<file path="src/rtl/led_disp_pkg.sv">
// led_disp_pkg: shared 7-segment constants (glyph table, blank code, segment bit positions).
package led_disp_pkg;
  localparam logic [7:0] SEG_BLANK = 8'hFF;
  localparam int SEG_A  = 7;
  localparam int SEG_B  = 6;
  localparam int SEG_C  = 5;
  localparam int SEG_D  = 4;
  localparam int SEG_E  = 3;
  localparam int SEG_F  = 2;
  localparam int SEG_G  = 1;
  localparam int SEG_DP = 0;
  // Active-low {a,b,c,d,e,f,g,dp} patterns for hex 0..F, dp off
  localparam logic [7:0] GLYPH [16] = '{
    8'h03, 8'h9F, 8'h25, 8'h0D, 8'h99, 8'h49, 8'h41, 8'h1F,
    8'h01, 8'h09, 8'h05, 8'hC1, 8'hE5, 8'h85, 8'h61, 8'h71
  };
endpackage

</file>
<file path="src/rtl/seg_glyph_rom.sv">
// seg_glyph_rom: combinational hex digit to active-low segment pattern lookup.
module seg_glyph_rom
  import led_disp_pkg::*;
(
  input  logic [3:0] i_hex,
  output logic [7:0] o_seg
);
  assign o_seg = GLYPH[i_hex];
endmodule

</file>
<file path="src/rtl/led_scan_driver.sv">
// led_scan_driver: multiplexed 7-segment scan driver with frame-synchronous updates.
// Define LED_DIM_EN to add a brightness input and PWM dimming of the anodes.
module led_scan_driver
  import led_disp_pkg::*;
#(
  parameter int NUM_DIGITS  = 8,
  parameter int REFRESH_DIV = 100000,
  parameter int GUARD       = 4
) (
  input  logic                    clk,
  input  logic                    rst_n,
  input  logic [4*NUM_DIGITS-1:0] wr_data,
  input  logic [NUM_DIGITS-1:0]   wr_dp,
  input  logic                    wr_valid,
  output logic                    wr_ready,
  input  logic [NUM_DIGITS-1:0]   digit_en,
  input  logic                    lz_blank,
`ifdef LED_DIM_EN
  input  logic [3:0]              brightness,
`endif
  output logic [NUM_DIGITS-1:0]   an,
  output logic [7:0]              seg,
  output logic                    frame_start
);
  localparam int PW = $clog2(REFRESH_DIV);
  localparam int IW = (NUM_DIGITS > 1) ? $clog2(NUM_DIGITS) : 1;

  logic [PW-1:0]           r_presc;
  logic [IW-1:0]           r_idx;
  logic [4*NUM_DIGITS-1:0] r_act_data, r_pend_data;
  logic [NUM_DIGITS-1:0]   r_act_dp, r_pend_dp;
  logic                    r_ready;
  logic                    w_tc, w_last, w_boundary, w_guard, w_upper_nz, w_show, w_duty;
  logic [3:0]              w_hex;
  logic [7:0]              w_glyph, w_seg;

  assign w_tc       = r_presc == PW'(REFRESH_DIV - 1);
  assign w_last     = r_idx == IW'(NUM_DIGITS - 1);
  assign w_boundary = w_tc && w_last;
  assign w_hex      = r_act_data[4*r_idx +: 4];
  assign wr_ready   = r_ready;

  if (GUARD == 0) begin : g_no_guard
    assign w_guard = 1'b0;
  end else begin : g_guard
    assign w_guard = r_presc < PW'(GUARD);
  end

`ifdef LED_DIM_EN
  logic [3:0] r_pwm;
  always_ff @(posedge clk or negedge rst_n)
    if (!rst_n) r_pwm <= '0;
    else        r_pwm <= r_pwm + 1'b1;
  assign w_duty = r_pwm <= brightness;
`else
  assign w_duty = 1'b1;
`endif

  // A digit is a leading zero only if it and every digit above it are zero
  always_comb begin
    w_upper_nz = 1'b0;
    for (int j = 0; j < NUM_DIGITS; j++)
      if (j >= int'(r_idx) && r_act_data[4*j +: 4] != 4'h0) w_upper_nz = 1'b1;
  end

  assign w_show = digit_en[r_idx] && !(lz_blank && r_idx != '0 && !w_upper_nz);

  seg_glyph_rom u_rom (.i_hex(w_hex), .o_seg(w_glyph));

  always_comb begin
    w_seg         = w_glyph;
    w_seg[SEG_DP] = ~r_act_dp[r_idx];
  end

  always_ff @(posedge clk or negedge rst_n)
    if (!rst_n) begin
      r_presc     <= '0;
      r_idx       <= '0;
      r_act_data  <= '0;
      r_act_dp    <= '0;
      r_pend_data <= '0;
      r_pend_dp   <= '0;
      r_ready     <= 1'b1;
      an          <= '1;
      seg         <= SEG_BLANK;
      frame_start <= 1'b0;
    end else begin
      r_presc <= w_tc ? '0 : r_presc + 1'b1;
      if (w_tc) r_idx <= w_last ? '0 : r_idx + 1'b1;
      // Transfer needs ready=1 and commit needs ready=0, so a same-cycle
      // transfer waits for the following boundary
      if (wr_valid && r_ready) begin
        r_pend_data <= wr_data;
        r_pend_dp   <= wr_dp;
        r_ready     <= 1'b0;
      end else if (w_boundary && !r_ready) begin
        r_act_data <= r_pend_data;
        r_act_dp   <= r_pend_dp;
        r_ready    <= 1'b1;
      end
      an          <= (w_show && !w_guard && w_duty) ? ~(NUM_DIGITS'(1) << r_idx) : '1;
      seg         <= (w_show && !w_guard) ? w_seg : SEG_BLANK;
      frame_start <= r_presc == '0 && r_idx == '0;
    end
endmodule
</file>
<file path="config.mk">
export PLATFORM = asap7
export DESIGN_NAME = led_scan_driver
export DESIGN_NICKNAME = d
export VERILOG_FILES = /design/src/rtl/led_disp_pkg.sv /design/src/rtl/seg_glyph_rom.sv /design/src/rtl/led_scan_driver.sv
export SDC_FILE = /design/constraint.sdc
export NUM_CORES = 1
export LEC_CHECK = 0
export BUFFER_PORTS_ARGS = -buffer_cell BUFx3_ASAP7_75t_R
export CORE_MARGIN = 0.75
export CORE_UTILIZATION = 53
export CORNER = BC
export CTS_CLUSTER_DIAMETER = 8
export DETAILED_ROUTE_END_ITERATION = 10
export PLACE_DENSITY = 0.78
export SLEW_MARGIN = 10
export SYNTH_ARGS = -nofsm -noshare
export SYNTH_HDL_FRONTEND = slang
export SYNTH_SLANG_ARGS = --single-unit
</file>
<file path="constraint.sdc">
# times in ps, capacitances in fF
create_clock -name clk -period 269 [get_ports clk]
set_input_delay 13.45 -clock clk [delete_from_list [all_inputs] [get_ports clk]]
set_output_delay 13.45 -clock clk [all_outputs]
set_load 3 [all_outputs]
</file>
## Word level (Yosys, flattened, before mapping)

Memory sizes are Yosys's and may differ from the RTL's.
Index checks and enable logic that the tools add are counted.

| storage, ports and cells | value |
|---|---|
| register bits after elaboration | 118 |
| bits in latches | 0 |
| bits in writable memories | 0 |
| ROM bits | 128 |
| bits of input ports | 52 |
| output and inout bits | 18 |
| logic and storage cells | 83 |
| memories | 1 |

Memories:

| memory | words | width | read ports | clocked after Yosys merged registers in | write ports | RTL line | RTL |
|---|---|---|---|---|---|---|---|
| (name not given) | 16 | 8 | 1 | 0 | 0 | seg_glyph_rom.sv:8 | `assign o_seg = GLYPH[i_hex];` |

| operators by class | value |
|---|---|
| add/sub/neg operators | 2 |
| multipliers | 0 |
| div/mod/pow operators | 0 |
| $lt $le $gt $ge | 10 |
| equal/unequal tests | 2 |
| shift operators | 2 |
| mux-type cells | 20 |
| bitwise gates (word level) | 4 |
| reductions and logical operators | 32 |

Operators with widths:

| kind | count |
|---|---|
| two-way mux 8 bit | 4 |
| nonzero test 4 bit | 8 |
| variable part select 32 x 6 -> 4 bit | 1 |
| adder 17 x 1 -> 17 bit, second input constant | 1 |
| == test 17 bit, second input constant | 1 |
| logical NOT 17 bit | 1 |
| less-than comparator 17 x 3 -> 1 bit, second input constant | 1 |
| two-way mux 17 bit | 1 |
| logical AND 1 bit | 15 |
| two-way mux 1 bit | 12 |
| >= comparator 3 bit, first input constant | 3 |
| NOT 8 bit | 1 |
| << shifter 1 x 3 -> 8 bit, first input constant | 1 |
| binary-select mux 1 bit (select 3 bit) | 2 |
| >= comparator 1 x 3 -> 1 bit, first input constant | 2 |
| >= comparator 2 x 3 -> 1 bit, first input constant | 2 |
| >= comparator 5 bit, second input constant | 1 |
| NOT 4 -> 5 bit | 1 |
| logical NOT 1 bit | 4 |
| less-than comparator 3 x 4 -> 1 bit, second input constant | 1 |
| adder 3 x 1 -> 3 bit, second input constant | 1 |
| == test 3 bit, second input constant | 1 |
| logical NOT 3 bit | 1 |
| two-way mux 3 bit | 1 |
| 4 further kinds | 5 |

## Logic depth before layout (Yosys ltp)

| logic depth | value |
|---|---|
| depth after elaboration | 16 |
| depth in mapped cells | 9 |
| mapped depth without buffers | 6 |

## Hierarchy

Synthesis repeated with hierarchy kept, for this count alone.

| unflattened totals | value |
|---|---|
| cell total of the unflattened synthesis | 521 |
| area, all modules | 83.164 µm² |

Modules (own cells, without submodules):

| module | times used | cells each | area each (µm²) | seq. area each (µm²) |
|---|---|---|---|---|
| led_scan_driver | 1 | 488 | 79.767 | 44.731 |
| seg_glyph_rom | 1 | 33 | 3.397 | 0.000 |

## Worst setup path before layout

Ideal clock, no wire load.

| timing path | value |
|---|---|
| path type | reg-to-reg |
| from | reg r_presc[0] |
| to | reg r_presc[16] |
| library setup time | 14.5 ps |
| arrival | 246.7 ps |
| data required time | 254.5 ps |
| setup slack | 7.8 ps |
| cell stages (with the launch flop) | 8 |
| buffers on the path | 1 |
| period minus slack after synthesis | 261.2 ps |
| cell sequence | DFFASRHQNx1 > OR5x1 > BUFx3 > OR5x1 > OR3x1 > OR4x1 > XOR2x2 > AND2x4 |

| between the ends | value |
|---|---|
| longest elaborated chain between the ends | 2 |
| elaborated cells between the ends (all ways) | 3 |
| classes of those cells | 1 x add/sub; 1 x eq/ne; 1 x mux |

Ends and longest elaborated chain:

| what | RTL line | RTL |
|---|---|---|
| start, declared | led_scan_driver.sv:28 | `logic [PW-1:0] r_presc;` |
| start signal, assigned | led_scan_driver.sv:88 | `r_presc <= w_tc ? '0 : r_presc + 1'b1;` |
| adder 17 x 1 -> 17 bit or == test 17 bit (tied branches) | led_scan_driver.sv:88, led_scan_driver.sv:37 |  |
| two-way mux 17 bit (*) | led_scan_driver.sv:88 |  |

Mark *: on every way between the ends. The rest lies on a longest branch, timed or not.
A chain may end at the register's enable or synchronous reset.

## Worst setup path after layout

| timing path | value |
|---|---|
| from | reg r_idx[1] |
| to | reg seg[2] |

| between the ends | value |
|---|---|
| longest elaborated chain between the ends | 16 |
| elaborated cells between the ends (all ways) | 37 |
| classes of those cells | 7 x order compare; 1 x shift; 13 x mux; 1 x bitwise; 14 x reduce/logical; 1 x memory |

Ends and longest elaborated chain:

| what | RTL line | RTL |
|---|---|---|
| start, declared | led_scan_driver.sv:29 | `logic [IW-1:0] r_idx;` |
| start signal, assigned | led_scan_driver.sv:89 | `if (w_tc) r_idx <= w_last ? '0 : r_idx + 1'b1;` |
| >= comparator 1 x 3 -> 1 bit | led_scan_driver.sv:63 | `if (j >= int'(r_idx) && r_act_data[4*j +: 4] != 4'h0) w_upper_nz = 1'b1;` |
| logical AND 1 bit | led_scan_driver.sv:63 |  |
| two-way mux 1 bit (8 in series) | led_scan_driver.sv:63 |  |
| logical NOT 1 bit | led_scan_driver.sv:66 | `assign w_show = digit_en[r_idx] && !(lz_blank && r_idx != '0 && !w_upper_nz);` |
| logical AND 1 bit | led_scan_driver.sv:66 |  |
| logical NOT 1 bit | led_scan_driver.sv:66 |  |
| logical AND 1 bit | led_scan_driver.sv:66 |  |
| logical AND 1 bit | led_scan_driver.sv:102 | `seg <= (w_show && !w_guard) ? w_seg : SEG_BLANK;` |
| two-way mux 8 bit (*) | led_scan_driver.sv:102 |  |
| end signal, assigned | led_scan_driver.sv:102 |  |
| end, declared | led_scan_driver.sv:22 | `output logic [7:0] seg,` |

Mark *: on every way between the ends. The rest lies on a longest branch, timed or not. The select of a mux whose other input is x is not followed.

==> impl_metrics.json <==
{
  "rr_startpoint": "r_idx[1]",
  "p_per_area_nw_per_um2": 13500,
  "clk_latency_ps": 62,
  "grt_max_degree": 47,
  "skew_ps": 3.66,
  "dp_hpwl_um": 1050,
  "io_pins": 70,
  "crit_path_start_kind": "register",
  "status": "finished, final reports clean",
  "arrival_ps": 307,
  "yosys-top-cells-count": "118 x DFFASRHQNx1, 56 x AND2x2, 44 x AO21x1, 44 x AOI21x1, 44 x NOR2x1",
  "cts_resized": 0,
  "postCtsSetupBuffers": 0,
  "yosys.area.top_type": "DFFASRHQNx1",
  "dr_wl_m4_um": 141,
  "viasPerCell": 6.21,
  "grt_pass1_wl_um": 2770,
  "fin_nets": 935,
  "wl_m3_um": 898,
  "crit_end": "seg[2]",
  "regToRegEndpoint": "seg[2]",
  "synth_compound_area_frac": 0.174,
  "cts_inserted_buffers": 17,
  "required_ps": 323,
  "setup_violations": 0,
  "die_y_um": 14.0,
  "cts_max_level": 4,
  "grt_pass1_vias": 5928,
  "dieArea_sq_um": 196,
  "routed_wl_um": 1680,
  "hp-class": "input pin to async pin",
  "synthArstFlopShare": 1.00,
  "syn_area_sq_um": 82.6,
  "multi_input_area_sq_um": 33.9,
  "synth_area_leaders": "DFFASRHQNx1 54%, AOI21x1 6.2%, AND2x2 5.9%",
  "fillers": 667,
  "drc": 0,
  "rows": 46,
  "cts.sinks": 118,
  "slew_headroom": 0.568,
  "postSynthCellCount": 518,
  "m2Wirelength_um": 594,
  "root_buffer": "BUFx4",
  "crit_path_max_fanout": 38,
  "fin_setup_tns_ps": 0,
  "area_growth_pct": 38.1,
  "yosysWarnings": 1,
  "drive_above_1_share": 0.438,
  "worst_pin_slew_ps": 138,
  "report.final.slew_viol_count": 0,
  "initial_utilization": 0.533,
  "gr-usage-all-layers": 0.111,
  "synthFlopType": "DFFASRHQNx1",
  "tritoncts": "built",
  "synth_fa_ha_area_frac": 0,
  "regArea_sq_um": 44.7,
  "finalCriticalPeriod_ps": 253,
  "hold_violations": 0,
  "cap_violations": 0,
  "avgSynthCellArea_sq_um": 0.160,
  "firstDrtPassIters": 4,
  "yosys.area_share.xor_xnor": 0.0252,
  "synth_comb_area_leader": "simple AND/OR/NAND/NOR gates",
  "portBuffers": 69,
  "rsz0062_at_grt": "false",
  "ant_nets": 0,
  "gp_congestion": 0.533,
  "synth_most_common_cell": "DFFASRHQNx1",
  "critical_path_class": "register to register",
  "wl_per_cell_um": 1.70,
  "synth_top_area_share": 0.541,
  "ys_seq_area_frac": 0.541,
  "yosys.cell_types.count": 32,
  "overflow": 0,
  "clk_pin_slew_ps": 11,
  "power_leakage_uw": 0.0609,
  "drt_iter0_markers": 129,
  "ir_worst_vdd_mv": 5.00,
  "fin_crit_sh": 0.941,
  "crit_start": "r_idx[1]",
  "synth-seq-cells": 118,
  "vias": 6126,
  "r2r_slack_ps": 16,
  "core_sq_um": 155,
  "synth-simple-area-share": 0.212,
  "cts_buffer_depth": 2,
  "fmax_ghz": 3.95,
  "r2r_cells": 7,
  "worstSetupEndpointType": "register",
  "antennaDiodeCount": 0,
  "hold_buffers": 164,
  "die_x_um": 14.0,
  "finalPower_uw": 1550
}
-- sequential cells by signal (all words and copies together) (netlist names) --
name         count
an               8
frame_start      1
r_act_data      32
r_act_dp         8
r_idx            3
r_pend_data     32
r_pend_dp        8
r_presc         17
seg              8
wr_ready         1
-- area by class of cell --
| cell class | count | area share |
|---|---|---|
| Inverter | 35 | 0.0134 |
| Clock inverter | 4 | 0.00281 |
| Tie cell | 118 | 0.0452 |
| Sequential cell | 118 | 0.392 |
| Tap cell | 92 | 0.0235 |
| Multi-Input combinational cell | 333 | 0.297 |
| Clock buffer | 27 | 0.0461 |
| Timing Repair Buffer | 260 | 0.180 |
-- worst max-delay path, stage by stage, from the launching register on --
cell and delay [ps]:
DFFASRHQNx1 46, BUFx6f 28, NAND2x1 33, NOR2x1 12
OR4x1 35, NAND2x1 32, NOR3x1 26, OR4x1 31
-- per-stage QoR --
stage / hold WS [ps] / util / setup slack (ps) / area [sq um] / cells
after floorplan: -12.3 / - / 7.80 / 87.8 / 635
after global routing: 0.946 / 0.737 / 9.12 / 114 / 987
after CTS: -0.841 / 0.733 / 16.2 / 114 / 980
after global placement: 22.4 / 0.620 / 23.1 / 96.1 / 785
after detailed placement: 22.5 / 0.620 / 17.8 / 96.1 / 785
final: 1.14 / 0.737 / 15.7 / 114 / 987
-- placed cells by master (no fill, tap or decap), drive strengths merged --
| master | instances |
|---|---|
| AO221 | 5 |
| XNOR2 | 5 |
| OA211 | 13 |
| DFFASRHQN | 118 |
| AND3 | 13 |
| AND4 | 8 |
| AND2 | 57 |
| AND5 | 4 |
| AO21 | 44 |
| OR4 | 10 |
| AOI22 | 1 |
| AO31 | 1 |
| OA222 | 2 |
| OR5 | 4 |
| NOR3 | 1 |
| OA21 | 5 |
| NAND3 | 1 |
| INV | 39 |
| TIEHI | 118 |
| AOI21 | 44 |
| OAI21 | 8 |
| AO211 | 2 |
| XOR2 | 8 |
| BUF | 287 |
| OR3 | 15 |
| AOI211 | 2 |
| NAND2 | 28 |
| OR2 | 7 |
| AO33 | 1 |
| NOR2 | 44 |
-- power by group --
group | total [uW] | internal (uW) | switching (uW)
sequential | 528 | 496 | 32.4
clock | 823 | 550 | 273
combinational | 194 | 116 | 78.5
-- layer usage --
| layer | vias up | global-route usage | share of wire |
|---|---|---|---|
| M1 | 2365 | - | - |
| M2 | 3358 | 0.245 | 0.35 |
| M3 | 352 | 0.235 | 0.54 |
| M4 | 51 | 0.0318 | 0.084 |
| M5 | 0 | 0.0328 | 0.026 |
| M6 | 0 | 0 | 0 |
| M7 | - | 0 | 0 |
-- how the worst min path moves through the flow --
stage | start | end | slack, ps | cells after the start
6_report | rst_n | r_act_dp[0] | 1 | 5
2_1_floorplan | rst_n | an[0] | -12 | 0
3_3_place_gp | wr_valid | wr_ready | 22 | 2
4_1_cts | wr_data[30] | r_pend_data[30] | -0.8 | 5
3_5_place_dp | wr_valid | wr_ready | 22 | 2
5_1_grt | rst_n | r_pend_data[11] | 0.9 | 5
-- kinds of logic after synthesis --
logic type | Yosys count
AOI/OAI and AO/OA | 128
xor gates and xnor gates | 13
buffers and inverters | 66
DFF | 118
other | 1
and+or+nand+nor | 192
Power figures use the tool's default switching activity.
